[src/rtl/instr_fetch_unit_pkg.sv]
// Shared definitions for the fetch front end: bubble instruction,
// base opcodes shared with the decoder, and the fetch FSM state type.
package instr_fetch_unit_pkg;

    localparam logic [31:0] NOP_INSTR = 32'h0000_0013;

    localparam logic [6:0] OPC_RTYPE  = 7'b0110011;
    localparam logic [6:0] OPC_ITYPE  = 7'b0010011;
    localparam logic [6:0] OPC_LOAD   = 7'b0000011;
    localparam logic [6:0] OPC_STORE  = 7'b0100011;
    localparam logic [6:0] OPC_BRANCH = 7'b1100011;
    localparam logic [6:0] OPC_JAL    = 7'b1101111;
    localparam logic [6:0] OPC_JALR   = 7'b1100111;

    typedef enum logic [1:0] {
        S_IDLE    = 2'd0,
        S_FETCH   = 2'd1,
        S_DISCARD = 2'd2,
        S_HOLD    = 2'd3
    } fetch_state_t;

    // Instruction addresses are word aligned; the low two bits are dropped.
    function automatic logic [31:0] align_pc(input logic [31:0] pc);
        return {pc[31:2], 2'b00};
    endfunction

endpackage

[src/rtl/instr_fetch_unit_if.sv]
// Instruction memory request/acknowledge bus between the fetch unit
// (master) and instruction memory (slave).
interface instr_fetch_unit_if;

    logic        req;
    logic [31:0] addr;
    logic        ack;
    logic [31:0] rdata;

    modport master (
        output req,
        output addr,
        input  ack,
        input  rdata
    );

    modport slave (
        input  req,
        input  addr,
        output ack,
        output rdata
    );

endinterface

[src/rtl/instr_fetch_unit_skid.sv]
// One-entry holding register for an instruction (and its PC) that
// returned from memory while the pipeline was stalled.
module fetch_skid_buffer (
    input  logic        clk_i,
    input  logic        rst_i,
    input  logic        load,
    input  logic        drain,
    input  logic        clear,
    input  logic [31:0] in_instr,
    input  logic [31:0] in_pc,
    output logic        full,
    output logic [31:0] out_instr,
    output logic [31:0] out_pc
);

    // Capture on load, empty on drain; clear and reset both discard the entry.
    always_ff @(posedge clk_i) begin
        if (rst_i || clear) begin
            full      <= 1'b0;
            out_instr <= 32'h0;
            out_pc    <= 32'h0;
        end else if (load) begin
            full      <= 1'b1;
            out_instr <= in_instr;
            out_pc    <= in_pc;
        end else if (drain) begin
            full      <= 1'b0;
        end
    end

endmodule

[src/rtl/instr_fetch_unit.sv]
// Fetch front end: owns the PC, issues one outstanding instruction memory
// request at a time, and feeds the IF/ID pipeline register.
module instr_fetch_unit
    import instr_fetch_unit_pkg::*;
#(
    parameter logic [31:0] RESET_PC  = 32'h0000_0000,
    parameter logic [31:0] NOP_INSTR = instr_fetch_unit_pkg::NOP_INSTR
) (
    input  logic                      clk_i,
    input  logic                      rst_i,
    instr_fetch_unit_if.master        imem,
    input  logic                      stall_i,
    input  logic                      redirect_i,
    input  logic [31:0]               redirect_pc_i,
    output logic                      if_id_valid_o,
    output logic [31:0]               if_id_instr_o,
    output logic [31:0]               if_id_pc_o,
    output logic [31:0]               if_id_pc4_o
);

    fetch_state_t state;
    fetch_state_t state_next;

    logic [31:0] pc;
    logic [31:0] pc_next;
    logic [31:0] discard_addr;
    logic [31:0] redirect_target;

    logic        fetch_take;
    logic        skid_load;
    logic        skid_drain;
    logic        skid_full;
    logic [31:0] skid_instr;
    logic [31:0] skid_pc;

    assign redirect_target = align_pc(redirect_pc_i);

    // An ack is usable only in S_FETCH and only if no redirect kills it.
    assign fetch_take = (state == S_FETCH) && imem.ack && !redirect_i;
    assign skid_load  = fetch_take && stall_i;
    assign skid_drain = skid_full && !stall_i && !redirect_i;

    fetch_skid_buffer u_skid (
        .clk_i     (clk_i),
        .rst_i     (rst_i),
        .load      (skid_load),
        .drain     (skid_drain),
        .clear     (redirect_i),
        .in_instr  (imem.rdata),
        .in_pc     (pc),
        .full      (skid_full),
        .out_instr (skid_instr),
        .out_pc    (skid_pc)
    );

    // FSM state register.
    always_ff @(posedge clk_i) begin
        if (rst_i) begin
            state <= S_IDLE;
        end else begin
            state <= state_next;
        end
    end

    // FSM next-state logic.
    always_comb begin
        state_next = state;
        case (state)
            S_IDLE: begin
                state_next = S_FETCH;
            end
            S_FETCH: begin
                if (redirect_i) begin
                    state_next = imem.ack ? S_FETCH : S_DISCARD;
                end else if (imem.ack && stall_i) begin
                    state_next = S_HOLD;
                end
            end
            S_DISCARD: begin
                if (imem.ack) begin
                    state_next = S_FETCH;
                end
            end
            S_HOLD: begin
                if (redirect_i || !stall_i) begin
                    state_next = S_FETCH;
                end
            end
            default: begin
                state_next = S_IDLE;
            end
        endcase
    end

    // FSM outputs: the stale address stays on the bus while a killed request drains.
    always_comb begin
        imem.req  = (state == S_FETCH) || (state == S_DISCARD);
        imem.addr = (state == S_DISCARD) ? discard_addr : pc;
    end

    // Next PC: redirect wins, otherwise advance on each accepted fetch.
    always_comb begin
        pc_next = pc;
        case (state)
            S_FETCH: begin
                if (redirect_i) begin
                    pc_next = redirect_target;
                end else if (imem.ack) begin
                    pc_next = pc + 32'd4;
                end
            end
            S_DISCARD, S_HOLD: begin
                if (redirect_i) begin
                    pc_next = redirect_target;
                end
            end
            default: begin
                pc_next = pc;
            end
        endcase
    end

    // PC register and the address of a request being discarded.
    always_ff @(posedge clk_i) begin
        if (rst_i) begin
            pc           <= RESET_PC;
            discard_addr <= RESET_PC;
        end else begin
            pc <= pc_next;
            if ((state == S_FETCH) && redirect_i && !imem.ack) begin
                discard_addr <= pc;
            end
        end
    end

    // IF/ID register: flush, then stall, then skid entry, then fresh data, else bubble.
    always_ff @(posedge clk_i) begin
        if (rst_i) begin
            if_id_valid_o <= 1'b0;
            if_id_instr_o <= NOP_INSTR;
            if_id_pc_o    <= 32'h0;
            if_id_pc4_o   <= 32'd4;
        end else if (redirect_i) begin
            if_id_valid_o <= 1'b0;
            if_id_instr_o <= NOP_INSTR;
        end else if (stall_i) begin
            if_id_valid_o <= if_id_valid_o;
        end else if (skid_full) begin
            if_id_valid_o <= 1'b1;
            if_id_instr_o <= skid_instr;
            if_id_pc_o    <= skid_pc;
            if_id_pc4_o   <= skid_pc + 32'd4;
        end else if (fetch_take) begin
            if_id_valid_o <= 1'b1;
            if_id_instr_o <= imem.rdata;
            if_id_pc_o    <= pc;
            if_id_pc4_o   <= pc + 32'd4;
        end else begin
            if_id_valid_o <= 1'b0;
            if_id_instr_o <= NOP_INSTR;
        end
    end

    // Memory must not acknowledge without a request (idle cycles after reset excepted).
    ack_needs_req: assert property (
        @(posedge clk_i) disable iff (rst_i)
        (imem.ack && (state != S_IDLE)) |-> imem.req
    );

endmodule

[src/flat_wrapper.sv]
// flat-port wrapper written by rule: the top's interface ports become plain ports
module instr_fetch_unit_flat import instr_fetch_unit_pkg::*;
#(
    parameter logic [31:0] RESET_PC  = 32'h0000_0000,
    parameter logic [31:0] NOP_INSTR = instr_fetch_unit_pkg::NOP_INSTR
)
  (clk_i, rst_i, stall_i, redirect_i, redirect_pc_i, if_id_valid_o, if_id_instr_o, if_id_pc_o, if_id_pc4_o, imem_req, imem_addr, imem_ack, imem_rdata);
  instr_fetch_unit_if imem_i ();
  input  logic clk_i;
  input  logic rst_i;
  input  logic stall_i;
  input  logic redirect_i;
  input  logic [31:0] redirect_pc_i;
  output logic if_id_valid_o;
  output logic [31:0] if_id_instr_o;
  output logic [31:0] if_id_pc_o;
  output logic [31:0] if_id_pc4_o;
  output wire logic [$bits(imem_i.req)-1:0] imem_req;
  output wire logic [$bits(imem_i.addr)-1:0] imem_addr;
  input wire logic [$bits(imem_i.ack)-1:0] imem_ack;
  input wire logic [$bits(imem_i.rdata)-1:0] imem_rdata;
  assign imem_req = imem_i.req;
  assign imem_addr = imem_i.addr;
  assign imem_i.ack = imem_ack;
  assign imem_i.rdata = imem_rdata;
  instr_fetch_unit #(.RESET_PC(RESET_PC), .NOP_INSTR(NOP_INSTR)) u_core (.clk_i(clk_i), .rst_i(rst_i), .imem(imem_i), .stall_i(stall_i), .redirect_i(redirect_i), .redirect_pc_i(redirect_pc_i), .if_id_valid_o(if_id_valid_o), .if_id_instr_o(if_id_instr_o), .if_id_pc_o(if_id_pc_o), .if_id_pc4_o(if_id_pc4_o));
endmodule
[config.mk]
export PLATFORM = ihp-sg13g2
export DESIGN_NAME = instr_fetch_unit_flat
export DESIGN_NICKNAME = d
export VERILOG_FILES = /design/src/rtl/instr_fetch_unit_pkg.sv /design/src/rtl/instr_fetch_unit_if.sv /design/src/rtl/instr_fetch_unit_skid.sv /design/src/rtl/instr_fetch_unit.sv /design/src/flat_wrapper.sv
export SDC_FILE = /design/constraint.sdc
export NUM_CORES = 1
export LEC_CHECK = 0
export BUFFER_PORTS_ARGS = -buffer_cell sg13g2_buf_2
export CAP_MARGIN = 20
export CORE_MARGIN = 25
export CORE_UTILIZATION = 45
export DETAILED_ROUTE_END_ITERATION = 8
export GPL_TIMING_DRIVEN = 0
export PLACE_DENSITY = 0.66
export SKIP_LAST_GASP = 1
export SLEW_MARGIN = 40
export SYNTH_ARGS = -nofsm -noshare
export SYNTH_HDL_FRONTEND = slang
export SYNTH_HIERARCHICAL = 1
export SYNTH_SLANG_ARGS = --single-unit
[constraint.sdc]
create_clock -name clk_i -period 2.1 [get_ports clk_i]
set_clock_uncertainty 0.1 [all_clocks]
set_input_delay 0.21 -clock clk_i [delete_from_list [all_inputs] [get_ports clk_i]]
set_output_delay 0.21 -clock clk_i [all_outputs]
set_load 0.01 [all_outputs]
# Yosys cells after proc, flatten, opt, wreduce, memory -nomap -nowiden
# Index checks and enable logic that the tools add are counted.
# totals
ff_bits,228
in_bits,69
output_inout_bits,130
# classes
addsub,2
eq_ne,8
mux,21
bitwise,2
reduce_logical,23
# ops
operator,n
32-bit 2-to-1 mux,10
32-bit by 3-bit adder with 32-bit output (second input constant),2
32-bit one-hot mux with 2 select lines,1
2-bit 2-to-1 mux,5
3-bit AND reduction,3
1-bit logical AND,8
2-bit one-hot mux with 4 select lines,1
2-bit nonzero test,3
2-bit equality test (second input constant),2
1-bit 2-to-1 mux,4
2-bit != test (second input constant),2
2-bit OR reduction,2
1-bit zero test,3
1-bit logical OR,3
3-bit by 2-bit != test with 1-bit output (second input constant),1
3-bit != test (second input constant),1
2-bit by 1-bit equality test with 1-bit output (second input constant),1
2-bit zero test,1
2-bit by 1-bit != test with 1-bit output (second input constant),1
1-bit inverter,2

# Logic depth before layout (Yosys ltp)
# Gate-level depths: netlist of the first run.
# depth
word_depth,5
mapped_depth,9
mapped_depth_nobuf,6

# By module
# The synthesis of the first run kept the hierarchy.
# modules_own_cells
mod,n_inst,cells_per_inst,area_per_inst_um2,seq_area_each_um2
instr_fetch_unit,1,1117,17170.3,7691.2
fetch_skid_buffer,1,283,5526.7,3184.3

# Least setup slack after synthesis of the first run
# OpenSTA, ideal clock, no wires.
# synth_path
path_type,register to register
start,register u_core.pc[5]
end,register u_core.if_id_pc4_o[27]
setup_time_ns,0.129
arrival_time_ns,1.272
required_time_ns,1.871
setup_slack_ns,0.599
stages_incl_launch_ff,9
path_buffers,2
period_less_slack_ns,1.501
cell_sequence,dfrbpq_1 buf_8 and4_1 buf_8 nand4_1 nor4_1 xor2_1 a22oi_1 o21ai_1
# synth_between
elab_chain_cells,3
# synth_rtl
element,line_no,text
start: declaration,instr_fetch_unit.sv:24,logic [31:0] pc;
start signal: assignment,instr_fetch_unit.sv:129,pc <= pc_next;
32-bit by 3-bit adder with 32-bit output,instr_fetch_unit.sv:157,if_id_pc4_o <= pc + 32'd4;
32-bit 2-to-1 mux,instr_fetch_unit.sv:153,end else if (fetch_take) begin
32-bit 2-to-1 mux,instr_fetch_unit.sv:148,end else if (skid_full) begin
end signal: assignment,instr_fetch_unit.sv:152,if_id_pc4_o <= skid_pc + 32'd4;
end signal: assignment,instr_fetch_unit.sv:157,
end: declaration,instr_fetch_unit.sv:18,output logic [31:0] if_id_pc4_o
# Every way passes these cells. The select of a mux whose other input is x is not followed.
# A chain may end at the register's enable or synchronous reset.

# Worst setup path in the final report of the first run
# layout_path
start,register u_core.pc[4]
end,register u_core.pc[27]
# layout_between
elab_chain_cells,4
# layout_rtl
element,line_no,text
32-bit by 3-bit adder with 32-bit output,instr_fetch_unit.sv:109,pc_next = pc + 32'd4;
32-bit 2-to-1 mux,instr_fetch_unit.sv:108,end else if (imem.ack) begin
32-bit 2-to-1 mux,instr_fetch_unit.sv:106,if (redirect_i) begin
32-bit one-hot mux with 2 select lines,instr_fetch_unit.sv:104,case (state)
# Every way passes these cells. The select of a mux whose other input is x is not followed.

==> out/summary.txt, run 1 <==
I/O pin count: 199
crit path DAT: 2100 ps
largest net degree at the start of global routing: 9
die area: 75400 sq um
status: complete, no violations
Max Slew Vio Count: 0
pre-CTS setup slack: -485 ps
routability cong.: 0.531
die width: 275 um
post-route ant nets: 0
period utilisation layout: 0.960
first-pass GRT wire length: 92.9 mm
Reg clk slew, reported paths: 30 ps
average routed wire per standard cell: 32.0 um
cell area after synthesis: 22700 sq um
Die Y: 275 um
overall power: 10.1 mW
share of the synthesized area in the top cell type: 0.479
reg2reg end: u_core/pc[27]
I/O Buffers: 194
FILL cells: 2755
worst r2r path cells: 12
sequential cell area: 10900 sq um
CORE AREA: 49900 sq um
endpoints failing setup: 0
clock buffer depth: 3
Setup crit end kind: flip-flop
Unique masters post-synth: 37
HP Class: primary input to flip-flop
reg-to-reg critical path startpoint: u_core/pc[4]
LEAKAGE: 1450 nW
clock root buffer master: buf_8
Starting Density: 0.455
DR pass1 iterations: 5
Area Overhead vs Synth: 27.8%
WP data required: 2180 ps
dpl hpwl: 51.9 mm
Area after DPL: 26900 sq um
Worst Setup SP: u_core/pc[4]
hold_sp: redirect_pc_i[22]
Worst-Margin Slew: 553 ps
Slew Limit Headroom: 0.780
Max-cap violations: 0
Via-to-Cell Ratio: 6.04
final-stage net count: 2077
top area cells in the synthesized netlist: dfrbpq_1 (48%), nand2_1 (6.1%), nor2_1 (4.2%), mux2_1 (3.9%), a21oi_1 (3.7%)
final worst path period need: 2020 ps
Total Routing Usage GR: 0.108
drc violations: 0
average cell area after synthesis: 16.2 sq um
Hold Path Depth: 3
peak supply drop: 7.34 mV
clk sink count: 222
Critical Path Start Type: flip-flop
RSZ-0062 raised after global routing: false
max-fanout violation count: 0
flops & latches, synth: 222
CTS tree: built
setup slack after layout: 84.1 ps
post-synth top area cell: dfrbpq_1
PD cells: 348 nW/um^2
Post-Syn Instances: 1400
clock latency on the worst-skew pair: 320 ps
Congestion Overflow GR: 0
DRT Wirelength: 64.3 mm
n_taps: 0
Worst setup endpoint: u_core/pc[27]
# diodes: 0
Multi-input gate area: 10100 sq um
Initial DRC Count: 937
final instance area: 29000 sq um
synthesis warning total: 5
FP Rows: 59
CTS Buf Count: 33
initial antenna violation count: 0
Max Fclk: 0.496 GHz
sum of negative setup slack: 0 ps
share of cells above drive strength 1: 0.180
type of the worst setup path: flip-flop to flip-flop
post-synthesis sequential area ratio: 0.479
Final Hold Violating Endpoints: 0
Vias: 12.1k
CTS H-tree lvls: 2
vias in the first global route: 12.1k
FF-to-FF setup slack: 80 ps
Max FO, Critical Path: 8
## layout make-up
class	count	share of cell area
repair buffers	350	0.112
clock buffers	33	0.0478
clock inverters	1	0.000250
plain buffers	153	0.0558
flip-flops and latches	222	0.375
inverters	25	0.00475
tie cells	226	0.0565
multi-input cells	997	0.348
## repair_timing
item | 4_1_cts | 5_1_grt
endpoints found under the hold margin | 33 | 0
setup buffers | 6 | 3
resized for setup | 10 | 12
pin swaps | 3 | 2
gates cloned | 0 | 0
hold buffers | 33 | 0
endpoints found under the setup margin | 88 | 64
## cell usage in the layout (no fill, tap or decap), types with 35 or more instances in the layout
cell / synthesis / layout
nor4_1: 39 / 35
nand2b_1: 78 / 78
tiehi: 2 / 222
nor3_1: 52 / 51
a21oi_2: 50 / 50
nor2_1: 132 / 131
o21ai_1: 77 / 77
nand2_1: 191 / 191
a221oi_1: 37 / 37
buf_1: 100 / 206
dfrbpq_1: 222 / 222
mux2_1: 49 / 49
buf_2: 26 / 232
a21oi_1: 92 / 92
## worst min-delay path by stage
stage and to:
6_report u_core/pc[22], 3_5_place_dp u_core/if_id_pc4_o[16], 5_1_grt u_core/pc[22], 2_1_floorplan u_core/u_skid/out_pc[31], 3_3_place_gp u_core/if_id_pc4_o[16], 4_1_cts u_core/pc[22]
## cells in the mapped netlist
| master | n |
|---|---|
| a21o_1 | 15 |
| a21oi_1 | 92 |
| a21oi_2 | 50 |
| a221oi_1 | 37 |
| a22oi_1 | 31 |
| and2_1 | 17 |
| and3_1 | 4 |
| and4_1 | 9 |
| buf_1 | 100 |
| buf_16 | 5 |
| buf_2 | 26 |
| buf_4 | 9 |
| buf_8 | 12 |
| dfrbpq_1 | 222 |
| dlygate4sd2_1 | 1 |
| inv_1 | 25 |
| mux2_1 | 49 |
| mux2_2 | 2 |
| nand2_1 | 191 |
| nand2b_1 | 78 |
| nand3_1 | 25 |
| nand3b_1 | 1 |
| nand4_1 | 21 |
| nor2_1 | 132 |
| nor2_2 | 2 |
| nor2b_1 | 4 |
| nor3_1 | 52 |
| nor4_1 | 39 |
| nor4_2 | 2 |
| o21ai_1 | 77 |
| or2_1 | 5 |
| or2_2 | 1 |
| or4_1 | 4 |
| tiehi | 2 |
| tielo | 1 |
| xnor2_1 | 30 |
| xor2_1 | 27 |
## logic make-up after synthesis
logic type | after synthesis | share of synthesized area
other | 3 | 0.000959
buffers and inverters | 178 | 0.0772
xor gates and xnor gates | 57 | 0.0365
DFF | 222 | 0.479
AOI/OAI and AO/OA | 302 | 0.146
muxes | 51 | 0.0409
and+or+nand+nor | 587 | 0.219
## metrics by stage
| stage | hold slack [ps] | util | cells |
|---|---|---|---|
| 2_1_floorplan | 174 | - | 1623 |
| 6_report | 47.2 | 0.582 | 2007 |
| 3_5_place_dp | 179 | 0.539 | 1931 |
| 5_1_grt | 21.3 | 0.582 | 2007 |
| 4_1_cts | 27.1 | 0.580 | 2004 |
| 3_3_place_gp | 179 | 0.523 | 1817 |
## power by group
part	switching, mW	internal (mW)
clock	1.26	2.10
combinational	0.520	0.352
sequential	0.0328	5.83
total	1.81	8.29
## worst max-delay path, stage by stage, from the launching register on
cell and delay [ps]:
dfrbpq_1 200, buf_8 80, buf_2 150, and4_1 210
buf_8 80, buf_2 120, nand4_1 190, buf_4 140
buf_1 80, nor4_2 230, a22oi_1 110, nand2b_1 100
a21oi_1 90
## metal layers
metal / share of wire / vias up / wire length (um) / global-route usage
Metal1: - / 5979 / - / -
Metal2: 0.49 / 5614 / 31700 / 0.265
Metal5: 0.0025 / - / 163 / 0
Metal4: 0.065 / 21 / 4180 / 0.00495
Metal3: 0.44 / 500 / 28200 / 0.171
## registers in the layout, summed over array words and instances, names as in the netlist
| name | count |
|---|---|
| u_core/discard_addr | 30 |
| u_core/if_id_instr_o | 32 |
| u_core/if_id_pc4_o | 30 |
| u_core/if_id_pc_o | 32 |
| u_core/if_id_valid_o | 1 |
| u_core/pc | 30 |
| u_core/state | 2 |
| u_core/u_skid/full | 1 |
| u_core/u_skid/out_instr | 32 |
| u_core/u_skid/out_pc | 32 |
Power figures use the tool's default switching activity.
==> run 2, diff against run 1 <==
--- a/config.mk
+++ b/config.mk
@@ -7,14 +7,15 @@
 export LEC_CHECK = 0
 export BUFFER_PORTS_ARGS = -buffer_cell sg13g2_buf_2
 export CAP_MARGIN = 20
+export CELL_PAD_IN_SITES_DETAIL_PLACEMENT = 1
+export CELL_PAD_IN_SITES_GLOBAL_PLACEMENT = 1
 export CORE_MARGIN = 25
 export CORE_UTILIZATION = 45
 export DETAILED_ROUTE_END_ITERATION = 8
 export GPL_TIMING_DRIVEN = 0
-export PLACE_DENSITY = 0.66
+export PLACE_DENSITY = 0.81
 export SKIP_LAST_GASP = 1
 export SLEW_MARGIN = 40
 export SYNTH_ARGS = -nofsm -noshare
 export SYNTH_HDL_FRONTEND = slang
-export SYNTH_HIERARCHICAL = 1
 export SYNTH_SLANG_ARGS = --single-unit
==> run 2 against run 1 <==
  * Register-to-register slack barely moved
  * Sequential power down 2%
  * Area after synthesis is 1.3% lower
  * Non-clock buffer count rose by 15
  * Global-route usage increased by 1.5 points
  * Power is essentially flat
  * Sequential cell count down 4
  * First-iteration DRC count shrank 11%
  * Hold slack got worse by 17 ps
  * Cell count rose by 2.5%
  * Highest routed layer unchanged
  * Final area down 1.3%
  * Count of clock-buffer cells in the layout is 1 higher
==> out/summary.txt, run 2 <==
Initial DRC Count: 833
Max Fclk: 0.495 GHz
Comb power frac: 0.088
Critical Path Start Type: flip-flop
Max-cap violations: 0
clock latency on the worst-skew pair: 320 ps
final worst path period need: 2020 ps
share of cells above drive strength 1: 0.133
P_sw: 1.87 mW
Post-synth top flop: dfrbpq_1
synthesis warning total: 1
Total Routing Usage GR: 0.123
post-synthesis sequential area ratio: 0.477
switching fraction of total power: 0.185
share of the synthesized area in the top cell type: 0.477
CTS tree: built
post-synth top area cell: dfrbpq_1
average routed wire per standard cell: 34.2 um
Pint: 8.24 mW
HP Class: primary input to flip-flop
max-fanout violation count: 0
Unique masters post-synth: 37
Slew Limit Headroom: 0.811
cell area after synthesis: 22400 sq um
RSZ-0062 raised after global routing: false
vias in the first global route: 13.0k
CTS H-tree lvls: 2
most common cell in the netlist: nand2_1
Vias: 12.6k
clock network power share: 0.341
Setup crit end kind: flip-flop
CP max stage delay: 180 ps
CP max stage cell: nor4_1
flops & latches, synth: 218
Top Layer Used: Metal5
WP data required: 2160 ps
I/O pin count: 199
n_taps: 0
CTS Buf Count: 33
commonest cells in the netlist: nand2_1 (267), dfrbpq_1 (218), buf_1 (147)
type of the worst setup path: flip-flop to flip-flop
hold slack: 30.3 ps
# diodes: 0
clk sink count: 218
overall power: 10.1 mW
dpl hpwl: 56.9 mm
commonest non-fill, non-tap cell in the layout: nand2_1
period utilisation layout: 0.962
sum of negative setup slack: 0 ps
Starting Density: 0.460
most frequent cells in the layout: nand2_1 (267), buf_1 (258), buf_2 (219)
average cell area after synthesis: 15.4 sq um
wl on Metal2: 34.8 mm
Worst-Margin Slew: 475 ps
DRT Wirelength: 70.5 mm
FP Rows: 58
cells along the critical path: buf_2 -> buf_2 -> nand4_1 -> buf_2 -> buf_1 -> nor4_1 -> buf_2 -> buf_2 -> nand2b_1 -> buf_4 -> xor2_1 -> a221oi_1
Hold Path Depth: 3
drc violations: 0
die area: 74600 sq um
Die Y: 273 um
FF-to-FF setup slack: 80 ps
PD cells: 353 nW/um^2
routability cong.: 0.533
Max Slew Vio Count: 0
largest net degree at the start of global routing: 9
die width: 273 um
power share of the sequential group: 0.572
clock buffer depth: 3
crit path DAT: 2080 ps
Area Overhead vs Synth: 27.8%
CORE AREA: 48700 sq um
Via-to-Cell Ratio: 6.12
Post-Syn Instances: 1458
Final Hold Violating Endpoints: 0
Congestion Overflow GR: 0
post-route ant nets: 0
first-pass GRT wire length: 103 mm
top area cells in the synthesized netlist: dfrbpq_1 (48%), nand2_1 (8.6%), a21oi_1 (5.8%), mux2_1 (4.8%), buf_1 (4.8%)
DR pass1 iterations: 5
Metal3 WL post-DR: 32.3 mm
Metal4 WL: 3.08 mm
top flop regs: u_core.if_id_instr_o (32), u_core.u_skid.out_instr (32)
LEAKAGE: 1190 nW
initial antenna violation count: 0
status: complete, no violations
Max FO, Critical Path: 8
I/O Buffers: 186
final-stage net count: 2128
CP most frequent cell: buf_2
endpoints failing setup: 0
clock root buffer master: buf_8
placed insts: 1986
peak supply drop: 13.1 mV
worst r2r path cells: 12
Reg clk slew, reported paths: 30 ps
final std cells w/o fill: 2058
==> run 2: cell count changes after synthesis, moves of 11 or more <==
cell      change
nor4_1       -18
nand2b_1     -59
nor2_1       -39
xor2_1       -11
a221oi_1     +11
and3_1       +11
nor2b_1      +30
nand2_1      +76
a21oi_2      -50
nand3_1      +16
a22oi_1      -20
nor3_1       +26
a21oi_1      +52
buf_1        +47
==> run 2: cells by family (layout without fill, tap and decap cells) <==
family | Yosys count | after routing | share of synthesized area
AOI/OAI and AO/OA | 294 | 294 | 0.134
buffers and inverters | 195 | 573 | 0.0675
other | 2 | 224 | 0.000648
DFF | 218 | 218 | 0.477
muxes | 60 | 60 | 0.0487
and+or+nand+nor | 647 | 647 | 0.246
xor gates and xnor gates | 42 | 42 | 0.0272
==> run 2: metal layers <==
metal,global-route usage,up-vias
Metal1,-,6159
Metal2,0.292,6018
Metal3,0.202,398
Metal4,0.00535,14
Metal5,0.000838,-
==> run 2: worst max-delay path: cells and delay by family (launching register included) <==
kind | cells | cell delay (ps)
AO/OA/AOI/OAI | 1 | 180
AND/OR/NAND/NOR | 3 | 400
flip-flops | 1 | 170
XOR/XNOR | 1 | 100
buffers and inverters | 7 | 900
==> run 2: repair_timing <==
item	in CTS	in global routing
setup buffers	5	2
gates cloned	0	0
hold buffers	31	0
pin swaps	3	2
setup endpoints to repair	13	57
endpoints found under the hold margin	31	0
resized for setup	3	11
==> run 2: worst paths after layout <==
kind / startpoint / to
worst min register to register: u_core.if_id_pc4_o[7] / u_core.if_id_pc4_o[7]
worst max-delay path: u_core.pc[10] / u_core.if_id_pc4_o[16]
worst max register to register: u_core.pc[10] / u_core.if_id_pc4_o[16]
worst min-delay path: imem_rdata[17] / u_core.u_skid.out_instr[17]
==> run 2: power groups by stage <==
stage / registers, mW / logic (mW) / clock network, mW
after CTS: 5.77 / 0.867 / 3.44
after detailed placement: 5.82 / 0.824 / 0
final: 5.77 / 0.888 / 3.44
after global placement: 5.82 / 0.744 / 0
after floorplan: 5.82 / 0.440 / 0
after global routing: 5.78 / 0.969 / 3.60
==> run 2: metrics by stage <==
stage,util,setup slack [ps],instance area (sq um)
after global placement,0.528,306,25700
after CTS,0.587,5.46,28600
final,0.588,79.4,28600
after floorplan,-,698,24000
after global routing,0.588,12.4,28600
after detailed placement,0.545,-154,26600
==> run 2: layout make-up <==
type	instances	area [sq um]
Fill cell	3388	20100
Sequential cell	218	10700
Multi-Input combinational cell	1043	10200
Timing Repair Buffer	344	3170
Tie cell	224	1630
Clock buffer	34	1430
Buffer	174	1400
Inverter	21	114
==> run 3, diff against run 2 <==
--- a/config.mk
+++ b/config.mk
@@ -13,9 +13,10 @@
 export CORE_UTILIZATION = 45
 export DETAILED_ROUTE_END_ITERATION = 8
 export GPL_TIMING_DRIVEN = 0
-export PLACE_DENSITY = 0.81
+export PLACE_DENSITY = 0.8
 export SKIP_LAST_GASP = 1
 export SLEW_MARGIN = 40
 export SYNTH_ARGS = -nofsm -noshare
 export SYNTH_HDL_FRONTEND = slang
+export SYNTH_HIERARCHICAL = 1
 export SYNTH_SLANG_ARGS = --single-unit
==> run 3 against run 2 <==
  * Sequential share of layout area is 0.078 points higher
  * Clock power is 2% lower
  * Non-clock buffer count is 9 lower
  * Power is 0.40% higher
  * Sequential power is 2% higher
  * Utilization is 0.44 points lower
  * Register-to-register slack hardly changed
==> out/summary.txt, run 3 (same netlist as run 1, synthesis figures left out) <==
status: complete, no violations
Final Hold Violating Endpoints: 0
CTS tree: built
die area: 75400 sq um
Max Fclk: 0.492 GHz
Via-to-Cell Ratio: 6.08
GR Util Metal3: 0.177
Area Overhead vs Synth: 28.2%
type of the worst setup path: primary input to flip-flop
dpl hpwl: 55.5 mm
Worst-Margin Slew: 559 ps
PD cells: 349 nW/um^2
GRT Metal2 Usage: 0.290
Starting Density: 0.455
I/O Buffers: 194
busiest grt layer: Metal2
die width: 275 um
I/O pin count: 199
sequential cell area: 10900 sq um
DR pass1 iterations: 4
Hold Path Depth: 3
post-route ant nets: 0
clk sink count: 222
vias in the first global route: 12.7k
clock buffer depth: 3
Max-cap violations: 0
Slew Limit Headroom: 0.777
Critical Path Start Type: primary input
Total Routing Usage GR: 0.117
worst r2r path cells: 12
LEAKAGE: 1260 nW
Hold Path Sink: u_core/pc[25]
FP Rows: 59
initial antenna violation count: 0
reg-to-reg critical path startpoint: u_core/state[1]
Max Slew Vio Count: 0
Multi-input gate area: 10100 sq um
clock root buffer master: buf_8
share of cells above drive strength 1: 0.184
WP data required: 2170 ps
overall power: 10.1 mW
Max FO, Critical Path: 8
commonest non-fill, non-tap cell in the layout: buf_2
DRT Wirelength: 69.5 mm
reg2reg end: u_core/u_skid/out_instr[18]
most frequent cells in the layout: buf_2 (237), dfrbpq_1 (222), tiehi (222)
average routed wire per standard cell: 34.5 um
Initial DRC Count: 795
Final Util: 0.583
# diodes: 0
Die Y: 275 um
largest net degree at the start of global routing: 11
CORE AREA: 49900 sq um
period utilisation layout: 0.968
FILL cells: 3399
hold_sp: redirect_pc_i[25]
Congestion Overflow GR: 0
endpoints failing setup: 0
CTS H-tree lvls: 2
drc violations: 0
Setup crit end kind: flip-flop
Metal4 usage: 0.0140
CTS Buf Count: 33
max-fanout violation count: 0
final-stage net count: 2083
Vias: 12.2k
clock latency on the worst-skew pair: 320 ps
peak supply drop: 6.26 mV
FF-to-FF setup slack: 90 ps
pre-CTS setup slack: -616 ps
setup slack after layout: 67.8 ps
final worst path period need: 2030 ps
routability cong.: 0.520
HP Class: primary input to flip-flop
first-pass GRT wire length: 101 mm
n_taps: 0
Reg clk slew, reported paths: 30 ps
crit path DAT: 2110 ps
-- run 3: routing by layer --
metal	routed length (um)	vias up
Metal2	35500	5794
Metal1	-	6004
Metal5	28	-
Metal4	4490	9
Metal3	29500	429
-- run 3: cell type report --
| class | count | share of cell area |
|---|---|---|
| Tie cell | 226 | 0.0564 |
| Multi-Input combinational cell | 997 | 0.348 |
| Timing Repair Buffer | 356 | 0.114 |
| Buffer | 153 | 0.0557 |
| Sequential cell | 222 | 0.374 |
| Clock inverter | 1 | 0.000249 |
| Inverter | 25 | 0.00474 |
| Clock buffer | 33 | 0.0477 |
-- run 3: worst max path at each step --
stage,slack (ps),start,endpoint
2_1_floorplan,600,u_core/pc[5],u_core/if_id_pc4_o[27]
3_3_place_gp,-40,redirect_i,u_core/u_skid/out_instr[24]
4_1_cts,-10,u_core/pc[3],u_core/if_id_pc4_o[29]
5_1_grt,-20,u_core/pc[8],u_core/pc[31]
3_5_place_dp,-620,redirect_i,u_core/u_skid/out_pc[13]
6_report,70,stall_i,u_core/u_skid/out_instr[18]
-- run 3: critical path: stages --
cell     delay (ps)
buf_2            60
buf_1           100
buf_1           210
inv_2           180
buf_1           150
buf_1           200
nor2_2          180
buf_8           120
buf_2           160
buf_2           130
buf_1           190
nand2_1         130
a21oi_2          80
-- run 3: timing repair --
| item | 4_1_cts | 5_1_grt |
|---|---|---|
| hold buffers | 33 | 0 |
| endpoints found under the setup margin | 111 | 71 |
| gates resized for setup | 16 | 16 |
| setup buffers | 8 | 7 |
| hold endpoints to repair | 33 | 0 |
| pin swaps | 4 | 6 |
| cloned | 0 | 0 |
-- run 3: report_power, final --
| group | total [mW] | internal [mW] | switching (mW) |
|---|---|---|---|
| Clock | 3.38 | 2.10 | 1.28 |
| Combinational | 0.893 | 0.354 | 0.540 |
| Sequential | 5.87 | 5.83 | 0.0350 |
-- run 3: metrics by stage --
| step | area, sq um | TNS (ps) | instances | hold slack (ps) |
|---|---|---|---|---|
| after floorplan | 24300 | 0 | 1623 | 174 |
| after global placement | 26100 | -409 | 1817 | 173 |
| after detailed placement | 26900 | -41820 | 1930 | 183 |
| after CTS | 29000 | -14.0 | 2005 | 20.4 |
| after global routing | 29100 | -18.1 | 2013 | 17.6 |
| final | 29100 | 0 | 2013 | 38.8 |
